`config.mk`:
```
export PLATFORM = asap7
export DESIGN_NAME = inst_fetch_unit
export DESIGN_NICKNAME = d
export VERILOG_FILES = /design/src/rtl/inst_fetch_unit_pkg.sv /design/src/rtl/inst_fetch_unit_fetch_fifo.sv /design/src/rtl/inst_fetch_unit.sv
export SDC_FILE = /design/constraint.sdc
export NUM_CORES = 1
export LEC_CHECK = 0
export BUFFER_PORTS_ARGS = -buffer_cell BUFx2_ASAP7_75t_R
export CORE_ASPECT_RATIO = 0.6
export CORE_MARGIN = 2
export CORE_UTILIZATION = 40
export CORNER = BC
export DETAILED_ROUTE_END_ITERATION = 7
export SYNTH_ARGS = -nofsm -noshare
export SYNTH_HDL_FRONTEND = slang
export SYNTH_SLANG_ARGS = --single-unit
```
`constraint.sdc`:
```
# times in ps, capacitances in fF
create_clock -name clk -period 403 [get_ports clk]
set_input_delay 40.3 -clock clk [delete_from_list [all_inputs] [get_ports clk]]
set_output_delay 40.3 -clock clk [all_outputs]
set_load 3 [all_outputs]
```
`src/rtl/inst_fetch_unit_pkg.sv`:
```
// Shared definitions for the instruction fetch stage: default widths,
// prefetch depth, FSM state encodings and the idle instruction word.
package inst_fetch_unit_pkg;

    localparam int DEF_ADDR_W = 4;
    localparam int DEF_INST_W = 32;
    localparam int FIFO_DEPTH = 2;

    // Fetch FSM encodings
    localparam logic [1:0] ST_FETCH = 2'd0;
    localparam logic [1:0] ST_WAIT  = 2'd1;
    localparam logic [1:0] ST_DRAIN = 2'd2;

    // Value shown on ir when nothing is buffered
    localparam logic [31:0] NOP_INST = 32'h0000_0000;

endpackage

```
`src/rtl/inst_fetch_unit_fetch_fifo.sv`:
```
// Two-entry prefetch buffer holding {instruction, fetch address} pairs.
// Flush empties it in one cycle; head is always visible on data_o.
module fetch_fifo
    import inst_fetch_unit_pkg::*;
#(
    parameter int WIDTH = DEF_INST_W + DEF_ADDR_W
) (
    input  logic             clk_i,
    input  logic             rst_ni,
    input  logic             push_i,
    input  logic [WIDTH-1:0] data_i,
    input  logic             pop_i,
    input  logic             flush_i,
    output logic [WIDTH-1:0] data_o,
    output logic [1:0]       count_o
);

    logic [WIDTH-1:0] mem_q [2];
    logic             rd_ptr_q;
    logic             wr_ptr_q;
    logic [1:0]       count_q;

    // Storage, pointers and occupancy; flush wins over any push/pop that cycle
    always_ff @(posedge clk_i or negedge rst_ni) begin
        if (!rst_ni) begin
            mem_q[0] <= '0;
            mem_q[1] <= '0;
            rd_ptr_q <= 1'b0;
            wr_ptr_q <= 1'b0;
            count_q  <= 2'd0;
        end else if (flush_i) begin
            rd_ptr_q <= 1'b0;
            wr_ptr_q <= 1'b0;
            count_q  <= 2'd0;
        end else begin
            if (push_i) begin
                mem_q[wr_ptr_q] <= data_i;
                wr_ptr_q        <= ~wr_ptr_q;
            end
            if (pop_i) begin
                rd_ptr_q <= ~rd_ptr_q;
            end
            if (push_i && !pop_i) begin
                count_q <= count_q + 2'd1;
            end else if (!push_i && pop_i) begin
                count_q <= count_q - 2'd1;
            end
        end
    end

    assign data_o  = mem_q[rd_ptr_q];
    assign count_o = count_q;

    // The issue logic upstream must never let a push land on a full buffer
    a_no_overflow : assert property (@(posedge clk_i) disable iff (!rst_ni)
        !(push_i && !pop_i && !flush_i && count_q == 2'd2));

    // Decode only pops when ir_valid, so an empty pop means a broken handshake
    a_no_underflow : assert property (@(posedge clk_i) disable iff (!rst_ni)
        !(pop_i && !flush_i && count_q == 2'd0));

endmodule

```
`src/rtl/inst_fetch_unit.sv`:
```
// Instruction fetch stage: owns the PC, keeps at most one instruction memory
// read in flight, buffers returned words in a 2-entry prefetch FIFO and hands
// them to decode over valid/ready. Redirect flushes everything fetched so far;
// halt only stops new reads from being issued.
module inst_fetch_unit
    import inst_fetch_unit_pkg::*;
#(
    parameter int                ADDR_W   = DEF_ADDR_W,
    parameter int                INST_W   = DEF_INST_W,
    parameter logic [ADDR_W-1:0] RESET_PC = '0
) (
    input  logic              clk,
    input  logic              sys_rst_n,
    output logic              imem_req,
    output logic [ADDR_W-1:0] imem_addr,
    input  logic              imem_rvalid,
    input  logic [INST_W-1:0] imem_rdata,
    output logic              ir_valid,
    output logic [INST_W-1:0] ir,
    output logic [ADDR_W-1:0] ir_pc,
    input  logic              ir_ready,
    input  logic              redirect_valid,
    input  logic [ADDR_W-1:0] redirect_pc,
    input  logic              halt
);

    localparam int ENTRY_W = INST_W + ADDR_W;

    logic [1:0]          state_q, state_d;
    logic [ADDR_W-1:0]   pc_q, pc_d;
    logic [ADDR_W-1:0]   tag_q, tag_d;

    logic [ENTRY_W-1:0]  fifo_head;
    logic [1:0]          fifo_count;
    logic                fifo_empty;
    logic                fifo_push;
    logic                fifo_pop;
    logic                rsp_fire;
    logic                issue_slot;
    logic [2:0]          occupancy;
    logic                issue;

    assign fifo_empty = (fifo_count == 2'd0);

    // Decode never sees a valid head during a redirect, so no transfer can happen then
    assign ir_valid  = !fifo_empty && !redirect_valid;
    assign fifo_pop  = ir_valid && ir_ready;

    // A response only counts while WAIT; in FETCH it is stray, in DRAIN it is stale
    assign rsp_fire  = (state_q == ST_WAIT) && imem_rvalid;
    assign fifo_push = rsp_fire && !redirect_valid;

    // A new read may start when nothing is in flight, or the one in flight lands this cycle
    assign issue_slot = (state_q == ST_FETCH) || rsp_fire;

    // Buffer occupancy once this cycle's push and pop settle; counting the pop is
    // what lets a 1-cycle memory sustain one instruction per cycle
    assign occupancy = {1'b0, fifo_count} + {2'b00, fifo_push} - {2'b00, fifo_pop};

    assign issue = sys_rst_n && !halt && !redirect_valid && issue_slot &&
                   (occupancy < 3'(FIFO_DEPTH));

    assign imem_req  = issue;
    assign imem_addr = pc_q;

    assign ir    = fifo_empty ? INST_W'(NOP_INST) : fifo_head[ENTRY_W-1:ADDR_W];
    assign ir_pc = fifo_empty ? '0 : fifo_head[ADDR_W-1:0];

    // Next FSM state, PC and in-flight address tag; redirect overrides everything
    always_comb begin
        state_d = state_q;
        pc_d    = pc_q;
        tag_d   = tag_q;
        if (redirect_valid) begin
            pc_d = redirect_pc;
            if (state_q == ST_FETCH || imem_rvalid) begin
                state_d = ST_FETCH;
            end else begin
                state_d = ST_DRAIN;
            end
        end else begin
            case (state_q)
                ST_FETCH: begin
                    if (issue) begin
                        state_d = ST_WAIT;
                    end
                end
                ST_WAIT: begin
                    if (imem_rvalid) begin
                        state_d = issue ? ST_WAIT : ST_FETCH;
                    end
                end
                ST_DRAIN: begin
                    if (imem_rvalid) begin
                        state_d = ST_FETCH;
                    end
                end
                default: state_d = ST_FETCH;
            endcase
            if (issue) begin
                pc_d  = pc_q + ADDR_W'(1);
                tag_d = pc_q;
            end
        end
    end

    // Fetch control registers; reset abandons any read in flight
    always_ff @(posedge clk or negedge sys_rst_n) begin
        if (!sys_rst_n) begin
            state_q <= ST_FETCH;
            pc_q    <= RESET_PC;
            tag_q   <= '0;
        end else begin
            state_q <= state_d;
            pc_q    <= pc_d;
            tag_q   <= tag_d;
        end
    end

    fetch_fifo #(
        .WIDTH (ENTRY_W)
    ) u_fetch_fifo (
        .clk_i   (clk),
        .rst_ni  (sys_rst_n),
        .push_i  (fifo_push),
        .data_i  ({imem_rdata, tag_q}),
        .pop_i   (fifo_pop),
        .flush_i (redirect_valid),
        .data_o  (fifo_head),
        .count_o (fifo_count)
    );

endmodule

```
==> results of run 1 <==
## metal layers
metal / part of all wire (%) / vias to the layer above / GRT usage, %
M6: 0 / 0 / 0
M7: 0 / - / 0
M5: 3.6 / 0 / 1.64
M1: - / 1690 / -
M2: 43 / 2452 / 13.9
M3: 42 / 242 / 9.70
M4: 11 / 56 / 2.90
## power by group through the flow
stage / registers (uW) / logic [uW] / clock network [uW]
4_1_cts: 438 / 225 / 225
6_report: 438 / 224 / 222
2_1_floorplan: 440 / 190 / 0
3_5_place_dp: 447 / 224 / 0
3_3_place_gp: 446 / 222 / 0
5_1_grt: 442 / 237 / 236
## synthesized netlist by cell type, types with 3 or more instances
cell type	number
INVx1	50
NAND2x1	83
OR2x2	3
OR3x1	6
BUFx12f	3
BUFx2	19
BUFx3	6
NOR2x1	33
OA211x2	39
DFFASRHQNx1	86
AOI21x1	3
OA21x2	47
BUFx6f	5
AND2x2	7
AO21x1	43
## registers in the layout, indices dropped and copies added (netlist names)
name,count
u_fetch_fifo.mem_q,72
imem_addr,4
tag_q,4
state_q,2
u_fetch_fifo.count_o,2
u_fetch_fifo.rd_ptr_q,1
u_fetch_fifo.wr_ptr_q,1
## worst max path at each step
stage | from | cells after the start | end | slack (ps)
2_1_floorplan | state_q[1] | 7 | imem_req | 207
3_3_place_gp | imem_rvalid | 7 | u_fetch_fifo.mem_q[16] | 141
3_5_place_dp | imem_rvalid | 7 | u_fetch_fifo.mem_q[13] | 139
4_1_cts | u_fetch_fifo.count_o[1] | 3 | ir[6] | 96
5_1_grt | u_fetch_fifo.count_o[1] | 3 | ir[6] | 84
6_report | u_fetch_fifo.count_o[1] | 3 | ir[6] | 100
## final cells by class
cell class	instances	area share (%)
Sequential cell	86	42.6
Tap cell	72	2.74
Timing Repair Buffer	88	8.48
Multi-Input combinational cell	280	35.7
Tie cell	86	4.91
Inverter	52	3.01
Clock inverter	3	0.362
Clock buffer	13	2.19
## per-stage QoR
stage / hold WS, ps / setup slack, ps / instance area, um2 / cells / util (%)
finish: 2.94 / 99.8 / 76.5 / 680 / 47.8
global route: 0.407 / 83.5 / 76.5 / 680 / 47.8
CTS: 2.19 / 95.8 / 76.5 / 680 / 47.8
detailed placement: 47.7 / 139 / 74.6 / 664 / 46.6
global placement: 47.7 / 141 / 74.6 / 664 / 46.6
floorplan: 23.4 / 207 / 69.5 / 539 / -
## cells in the final DEF, fill, tap and decap left out
| cell | Yosys | layout |
|---|---|---|
| OR3x2 | 0 | 1 |
| OAI21x1 | 2 | 2 |
| INVx1 | 50 | 50 |
| INVx3 | 0 | 1 |
| BUFx8 | 0 | 3 |
| AOI21x1 | 3 | 3 |
| BUFx12 | 0 | 1 |
| OA21x2 | 47 | 47 |
| OR3x1 | 6 | 5 |
| TIEHIx1 | 1 | 86 |
| AND5x1 | 2 | 1 |
| AOI211x1 | 1 | 1 |
| AO21x1 | 43 | 43 |
| NAND2x1 | 83 | 83 |
| BUFx2 | 19 | 83 |
| AND4x1 | 2 | 2 |
| AO31x2 | 2 | 2 |
| AND2x4 | 1 | 1 |
| OR4x1 | 2 | 2 |
| OR2x2 | 3 | 3 |
| INVx2 | 2 | 2 |
| AND5x2 | 0 | 1 |
| INVx5 | 0 | 2 |
| OA211x2 | 39 | 39 |
| AND3x1 | 2 | 2 |
| BUFx3 | 6 | 5 |
| XOR2x2 | 1 | 1 |
| DFFASRHQNx1 | 86 | 86 |
| NAND2x2 | 1 | 1 |
| BUFx4 | 0 | 9 |
| NOR2x1 | 33 | 33 |
| AND2x2 | 7 | 7 |
## cell families (layout without fill, tap and decap cells)
kind of cell    count (synthesis)  count (layout)  share of synthesized area [%]
simple gates                  142             142                           19.2
compound gates                137             137                           21.8
buf+inv                        87             156                           9.07
flops                          86              86                           49.6
other cells                     1              86                         0.0665
xor+xnor                        1               1                          0.244
==> out/qor.yml, run 1 <==
finish:
  final_layout_size_suffix_gt1_share_pct: 34.4
  diodes: 0
  syn2layout_area_growth_pct: 16.4
  num-fill-cells: 861
  multi_input_area_um2: 27.3
  nets: 645
  seq_area_um2: 32.6
routing:
  drt.antenna.violating_nets: 0
  post_drt_via_cell_ratio: 6.53
  wl_m4_um: 146
  routed_wl_um: 1360
  drt_iter0_markers: 102
  m2_length_um: 589
  drt_pass1_iterations: 3
  via_count: 4440
  routedWlPerCell_um: 2.00
  drt_drc_violations_left: 0
  dr_wl_m3_um: 570
sta:
  fmax_mhz: 3300
  fin_crit_ps: 303
  slew_headroom_pct: 40.6
  period_share_pct: 75.2
  drv_slew: 0
  rsz0062_at_grt: "false"
  worstMarginPinSlew_ps: 190
  hold_viol: 0
  finalSetupTns_ps: 0
  clock-skew-final_ps: 4.32
  setup_viol: 0
setup_path:
  rr_worst_depth: 6
  crit_path_max_incr_delay_ps: 89
  cp_top_family: "simple AND/OR/NAND/NOR gates"
  required_ps: 363
  crit_path_max_fanout: 39
  arrival_ps: 263
  crit_type: "reg2out"
  critical_path.cell_chain: "NAND2x1, OA211x2, BUFx2"
  rr_endpoint: "u_fetch_fifo.mem_q[21]"
  slowest_stage: "NAND2x1"
  rrSetupSlack_ps: 127
  critPathCaptureType: "output pin"
  critPathBufInv: 1
  worstReg2RegStart: "state_q[1]"
  worst_setup_path_start_kind: "flop"
clock_tree:
  clk_path_buf_depth: 2
  tritoncts: "built"
  numCtsBuffers: 9
  clk_pin_slew_ps: 19
  cts-resized-gates: 0
  htree_num_levels: 3
  postCtsSetupRepairBufs: 0
  root_buffer: "BUFx4"
  clkLatencyLatePin_ps: 48
  cts_sinks: 86
  ctsHoldBuffers: 0
floorplan:
  core_region_area_um2: 160
  die_h_um: 13.9
  dieArea_um2: 286
  ios: 84
  rows: 36
  die_w_um: 20.6
  start_util_pct: 41.1
pwr:
  internal_power_uw: 616
  ir_worst_vdd_mv: 2.76
  switchingPower_uw: 269
  p_sw_share_pct: 30.4
  power_frac_comb_pct: 25.4
  power.leakage_uw: 0.0387
  p_seq_share_pct: 49.5
  power_per_cell_area_nw_per_um2: 11600
  total_power_uw: 885
  clkPwrFrac_pct: 25.1
flow_run:
  drv_cap: 0
yosys:
  yosysTopAreaCell: "DFFASRHQNx1"
  ys_seq_area_share_pct: 49.6
  synthCells: 454
  yosysWarnings: 1
  dominantRegCellSynth: "DFFASRHQNx1"
  postSynth.asyncResetShare_pct: 100
  syn_area_um2: 65.8
  synth_top_area_share_pct: 49.6
  yosysUniqueCellTypes: 28
  syn_area_per_cell_um2: 0.145
  ys_ff_latch: 86
  synth.area.top_cells: "DFFASRHQNx1 (50%), NAND2x1 (11%), OA21x2 (7.3%), OA211x2 (6.9%), AO21x1 (5.7%)"
place:
  gp_congestion: 0.531
  io_buffer_count: 83
  hpwl_um: 938
status:
  outcome: "finished, final reports clean"
global_routing:
  grt_overflow_total: 0
  grt_max_degree: 73
  grt_use_total_pct: 5.70
  grt_pass1_wl_um: 2140
  grt_pass1_vias: 3949
hold_path:
  min-delay-path-class: "in2async"
No activity file was read; power rests on OpenSTA's default activity.
==> inputs of run 2 (changes only) <==
Settings changed: ABC_AREA set to 1.
Clock period 403 ps to 250 ps, I/O delays scaled along.
==> run 2 against run 1 <==
  * Flip-flop and latch count unchanged
  * Hold slack worse by 1.6 ps
  * Clock power up 58%
  * Sequential share of layout area down 2.9 points
  * Clock-buffer cell count unchanged
  * Clock skew down 0.99 ps
  * Synthesized cell count up 2.4%
==> out/qor.yml, run 2 <==
finish:
  multi_input_area_um2: 27.8  # +1.9%
  num-fill-cells: 876  # +1.7%
  nets: 721  # +12%
  diodes: 0  # unchanged
  syn2layout_area_growth_pct: 25.0
  final_cell_mix: "BUFx2 (134), DFFASRHQNx1 (86), TIEHIx1 (86)"
  final_layout_size_suffix_gt1_share_pct: 32.4  # -2.0 points
  final_common_cell: "BUFx2"
  seq_area_um2: 32.6  # unchanged
  largest_register_ffs: 72  # unchanged
  layoutNonFillerInstCount: 755  # +11%
  regMostFlops: "u_fetch_fifo.mem_q"
yosys:
  yosysWarnings: 1  # unchanged
  ys_ff_latch: 86  # unchanged
  syn_area_per_cell_um2: 0.141  # -2.5%
  synth_top_area_share_pct: 49.6  # +0.066 points
  synth.most_common_cell: "DFFASRHQNx1"
  yosysUniqueCellTypes: 27  # -3.6%
  synth_common_cells: "DFFASRHQNx1 (86), AO21x1 (75), NAND2x1 (57)"
  ys_seq_area_share_pct: 49.6  # +0.066 points
  synth_xor_area_share_pct: 0.999  # +0.76 points
  synth.area.top_cells: "DFFASRHQNx1 (50%), AO21x1 (10%), NAND2x1 (7.6%), NOR2x1 (6.5%), OA211x2 (6.4%)"
  syn_area_um2: 65.7  # -0.13%
  synth_fa_ha_area_share_pct: 0  # unchanged
  dominantRegCellSynth: "DFFASRHQNx1"
  postSynth.asyncResetShare_pct: 100  # unchanged
  synth_comb_area_leader: "simple AND/OR/NAND/NOR gates"
  yosysTopAreaCell: "DFFASRHQNx1"
  synth_compound_area_share_pct: 20.3  # -1.5 points
  synthCells: 465  # +2.4%
  yosys.area_share.simple_pct: 21.1  # +1.9 points
pwr:
  power.leakage_uw: 0.0397  # +2.5%
  ir_worst_vdd_mv: 10.9  # +300%
  power_per_cell_area_nw_per_um2: 28100  # +140%
place:
  gp_congestion: 0.522  # -1.7%
  hpwl_um: 997  # +6.3%
  dp.cells: 684  # +3.0%
  io_buffer_count: 83  # unchanged
setup_path:
  rrSetupSlack_ps: 25  # -102 ps
  critPathCaptureType: "output pin"
  worst_setup_path_start_kind: "flop"
  worstReg2RegStart: "state_q[0]"
  rr_endpoint: "u_fetch_fifo.mem_q[47]"
  required_ps: 225  # -138 ps
  arrival_ps: 215  # -48 ps
  rr_worst_depth: 6  # unchanged
  crit_type: "reg2out"
  crit_path_max_fanout: 48  # +23%
clock_tree:
  numCtsBuffers: 9  # unchanged
  cts-resized-gates: 0  # unchanged
  clk_path_buf_depth: 2  # unchanged
  tritoncts: "built"
  cts_sinks: 86  # unchanged
  htree_num_levels: 3  # unchanged
  clkLatencyLatePin_ps: 48  # about the same
  root_buffer: "BUFx4"
  clk_pin_slew_ps: 19  # about the same
flow_run:
  drv_cap: 0  # unchanged
sta:
  fmax_mhz: 4160
  clock-skew-final_ps: 3.33  # -0.993 ps
  drv_slew: 0  # unchanged
  slew_headroom_pct: 49.0  # +8.4 points
  worstMarginPinSlew_ps: 163  # -27.0 ps
  rsz0062_at_grt: "false"
  fin_crit_ps: 240
  hold_viol: 0  # unchanged
  setup_viol: 0  # unchanged
  finalSetupTns_ps: 0  # unchanged
  period_share_pct: 96.1
status:
  outcome: "finished, final reports clean"
routing:
  drt_drc_violations_left: 0  # unchanged
  drt_pass1_iterations: 3  # unchanged
  drt.antenna.violating_nets: 0  # unchanged
  routedWlPerCell_um: 1.94  # -3.0%
  via_count: 4887  # +10%
  routed_wl_um: 1460  # +7.7%
  drt_iter0_markers: 171  # +68%
  post_drt_via_cell_ratio: 6.47  # -0.87%
global_routing:
  grt_pass1_wl_um: 2270  # +6.0%
  grt_max_degree: 87  # +19%
  grt_use_total_pct: 6.03  # +0.34 points
  grt_pass1_vias: 4273  # +8.2%
  grt_overflow_total: 0  # unchanged
hold_path:
  min_delay_worst_endpoint: "u_fetch_fifo.mem_q[58]"
  min_from: "imem_rdata[18]"
  hold_depth: 3
  min-delay-path-class: "in2reg"
floorplan:
  dieArea_um2: 286  # about the same
  die_w_um: 20.5  # about the same
  ios: 84  # unchanged
  core_region_area_um2: 160  # unchanged
  start_util_pct: 41.0  # -0.055 points
  rows: 36  # unchanged
  die_h_um: 13.9  # about the same
run 2: report_power, final:
group          switching [uW]  internal (uW)
sequential                132            651
clock                     175            176
combinational             587            583
run 2: cell type report:
cell class	count	area share, %
clock buffers	13	2.06
clock inverters	2	0.178
flip-flops and latches	86	39.7
well taps	72	2.56
multi-input cells	290	33.9
repair buffers	153	14.2
tie cells	86	4.58
inverters	53	2.84
run 2: worst max-delay path by stage:
stage	start	slack (ps)	end	depth (start not counted)
3_5_place_dp	state_q[0]	29	imem_addr[0]	7
3_3_place_gp	state_q[0]	33	imem_addr[0]	7
6_report	u_fetch_fifo.rd_ptr_q	10	ir[6]	4
4_1_cts	state_q[0]	7	imem_req	5
5_1_grt	u_fetch_fifo.rd_ptr_q	3	ir[6]	4
2_1_floorplan	u_fetch_fifo.count_o[0]	59	imem_addr[2]	8
run 2: through the flow:
step / power (uW) / util [%] / instance area [um2] / setup WS, ps / hold WS (ps)
after floorplan: 1670 / - / 69.4 / 58.7 / 8.10
after global placement: 1950 / 47.5 / 76.1 / 32.6 / 41.5
after detailed placement: 1950 / 47.5 / 76.1 / 28.8 / 41.5
after CTS: 2320 / 50.5 / 80.9 / 6.74 / 0.0209
after global routing: 2390 / 51.3 / 82.1 / 2.63 / 0.0302
final: 2300 / 51.3 / 82.1 / 9.68 / 1.33
run 2: what timing repair did:
action	CTS	global route
hold buffers	37	13
pin swaps	1	1
endpoints found under the hold margin	67	24
setup endpoints to repair	32	1
setup buffers	3	3
run 2: critical path, cell delays in order, from the launching register on:
cell         delay, ps
DFFASRHQNx1         44
BUFx3               48
NAND2x1             10
OA211x2             31
BUFx2               18
run 2: cell families after synthesis:
family,after synthesis
compound gates,132
xor+xnor,4
buf+inv,88
flops,86
other cells,1
simple gates,154
run 2: per-layer routing:
layer	up-vias	GRT usage (%)	wire [um]
M7	-	0	0
M6	0	0	0
M5	0	1.42	40
M4	48	2.98	164
M3	281	10.4	634
M2	2699	14.9	622
M1	1859	-	-
==> inputs of run 3 (changes only) <==
Settings changed: CORE_MARGIN 2 to unset.
==> run 3 against run 2 <==
  * The flow now finishes with violations (hold timing)
  * Combinational power about the same
  * Non-clock buffer count increased by 7
  * Via count increased by 1.6%
  * Clock skew increased by 0.40 ps
  * Sequential power about the same
  * Critical path depth increased by 1
  * Critical endpoint is now ir[4]
  * Largest cell class unchanged
  * Highest routed layer unchanged
==> out/qor.yml, run 3 (synthesized netlist as in run 2, its figures left out) <==
status:
  outcome: "finished, violations left"
  violations: "hold timing"
floorplan:
  dieArea_um2: 221  # -23%
  core_region_area_um2: 160  # unchanged
  rows: 36  # unchanged
  die_h_um: 11.9  # -14%
  ios: 84  # unchanged
  die_w_um: 18.5  # -9.7%
  start_util_pct: 41.0  # unchanged
finish:
  diodes: 0  # unchanged
  regMostFlops: "u_fetch_fifo.mem_q"
  final_common_cell: "BUFx2"
  final_cell_mix: "BUFx2 (143), DFFASRHQNx1 (86), TIEHIx1 (86)"
  syn2layout_area_growth_pct: 25.9
  nets: 728  # +0.97%
  largest_register_ffs: 72  # unchanged
  final_layout_size_suffix_gt1_share_pct: 33.0  # +0.69 points
  layoutNonFillerInstCount: 762  # +0.93%
clock_tree:
  cts-resized-gates: 0  # unchanged
  htree_num_levels: 3  # unchanged
  clkLatencyLatePin_ps: 48  # about the same
  clk_path_buf_depth: 2  # unchanged
  clk_pin_slew_ps: 21  # about the same
  tritoncts: "built"
  numCtsBuffers: 9  # unchanged
  cts_sinks: 86  # unchanged
  root_buffer: "BUFx4"
sta:
  worstMarginPinSlew_ps: 212  # +49.0 ps
  hold_slack_ps: -7.19  # -8.52 ps
  fin_crit_ps: 239  # -1.03 ps
  slew_headroom_pct: 33.7  # -15 points
  hold_viol: 2  # +2
  drv_slew: 0  # unchanged
  clock-skew-final_ps: 3.72  # +0.395 ps
  setup_viol: 0  # unchanged
  fmax_mhz: 4180  # +0.43%
  period_share_pct: 95.7  # -0.41 points
  finalSetupTns_ps: 0  # unchanged
  rsz0062_at_grt: "false"
routing:
  post_drt_via_cell_ratio: 6.52  # +0.68%
  drt_drc_violations_left: 0  # unchanged
  via_count: 4966  # +1.6%
  routedWlPerCell_um: 1.87  # -3.4%
  drt.antenna.violating_nets: 0  # unchanged
  routed_wl_um: 1430  # -2.5%
  drt_iter0_markers: 159  # -7.0%
  drt_pass1_iterations: 3  # unchanged
setup_path:
  worst_setup_path_start_kind: "flop"
  arrival_ps: 214  # about the same
  crit_path_max_fanout: 20  # -58%
  crit_type: "reg2out"
  critPathCaptureType: "output pin"
  required_ps: 225  # about the same
global_routing:
  grt_pass1_wl_um: 2270  # -0.26%
  grt_max_degree: 87  # unchanged
  grt_pass1_vias: 4570  # +7.0%
  grt_overflow_total: 0  # unchanged
  grt_use_total_pct: 7.99  # +2.0 points
pwr:
  power_per_cell_area_nw_per_um2: 27900  # -0.46%
  ir_worst_vdd_mv: 10.4  # -5.0%
  power.leakage_uw: 0.0402  # +1.4%
place:
  dp.cells: 686  # +0.29%
  gp_congestion: 0.524  # +0.29%
  io_buffer_count: 83  # unchanged
  hpwl_um: 939  # -5.8%
flow_run:
  drv_cap: 0  # unchanged
hold_path:
  min-delay-path-class: "in2async"
## run 3: changes by cell type in the layout (fill, tap and decap cells not counted), sizes merged
cell  previous run  this run
BUF            166       173
## run 3: worst paths after layout
kind,from,end,slack (ps),depth (start not counted)
max,u_fetch_fifo.count_o[0],ir[4],11,5
min,sys_rst_n,imem_addr[3],-7,3
max reg2reg,state_q[0],u_fetch_fifo.count_o[0],36,8
min reg2reg,tag_q[1],tag_q[1],42,1
max in group asynchronous,sys_rst_n,u_fetch_fifo.mem_q[59],182,3
min in group clk,imem_rdata[16],u_fetch_fifo.mem_q[56],2,3
## run 3: final cells by class
cell class | instances | area, um2
Fill cell | 905 | 77.4
Sequential cell | 86 | 32.6
Multi-Input combinational cell | 290 | 27.8
Timing Repair Buffer | 160 | 12.2
Tie cell | 86 | 3.76
Inverter | 53 | 2.33
Tap cell | 72 | 2.10
Clock buffer | 13 | 1.69
Clock inverter | 2 | 0.146
## run 3: power breakdown
group	switching (uW)	internal, uW	total (uW)
Combinational	589	584	1170
Sequential	135	651	786
Clock	175	176	351
Total	899	1410	2310
## run 3: critical path: stages, from the launching register on
cell,delay [ps]
DFFASRHQNx1,48
BUFx3,24
NAND2x1,10
BUFx3,25
OA211x2,34
BUFx2,18
## run 3: repair_timing
| action | 4_1_cts | 5_1_grt |
|---|---|---|
| hold buffers | 41 | 18 |
| endpoints found under the setup margin | 1 | 0 |
| setup buffers | 2 | 0 |
| endpoints found under the hold margin | 62 | 19 |
## run 3: metrics by stage
| step | utilization [%] | total power (uW) | cell area, um2 | hold WS, ps | setup WS [ps] |
|---|---|---|---|---|---|
| 2_1_floorplan | - | 1670 | 69.4 | 8.10 | 58.7 |
| 3_3_place_gp | 47.7 | 1940 | 76.4 | 41.2 | 38.8 |
| 3_5_place_dp | 47.7 | 1950 | 76.4 | 41.6 | 34.3 |
| 4_1_cts | 50.8 | 2320 | 81.4 | 0.113 | 12.7 |
| 5_1_grt | 51.7 | 2390 | 82.7 | 0.148 | 2.43 |
| 6_report | 51.7 | 2310 | 82.7 | -7.19 | 10.7 |
## run 3: layer usage
| metal | share of wire, % | wire length (um) | track usage (%) |
|---|---|---|---|
| M2 | 43 | 612 | 20.1 |
| M3 | 44 | 623 | 14.1 |
| M4 | 10 | 146 | 3.25 |
| M5 | 3.0 | 43 | 1.89 |
| M6 | 0 | 0 | 0 |
| M7 | 0 | 0 | 0 |
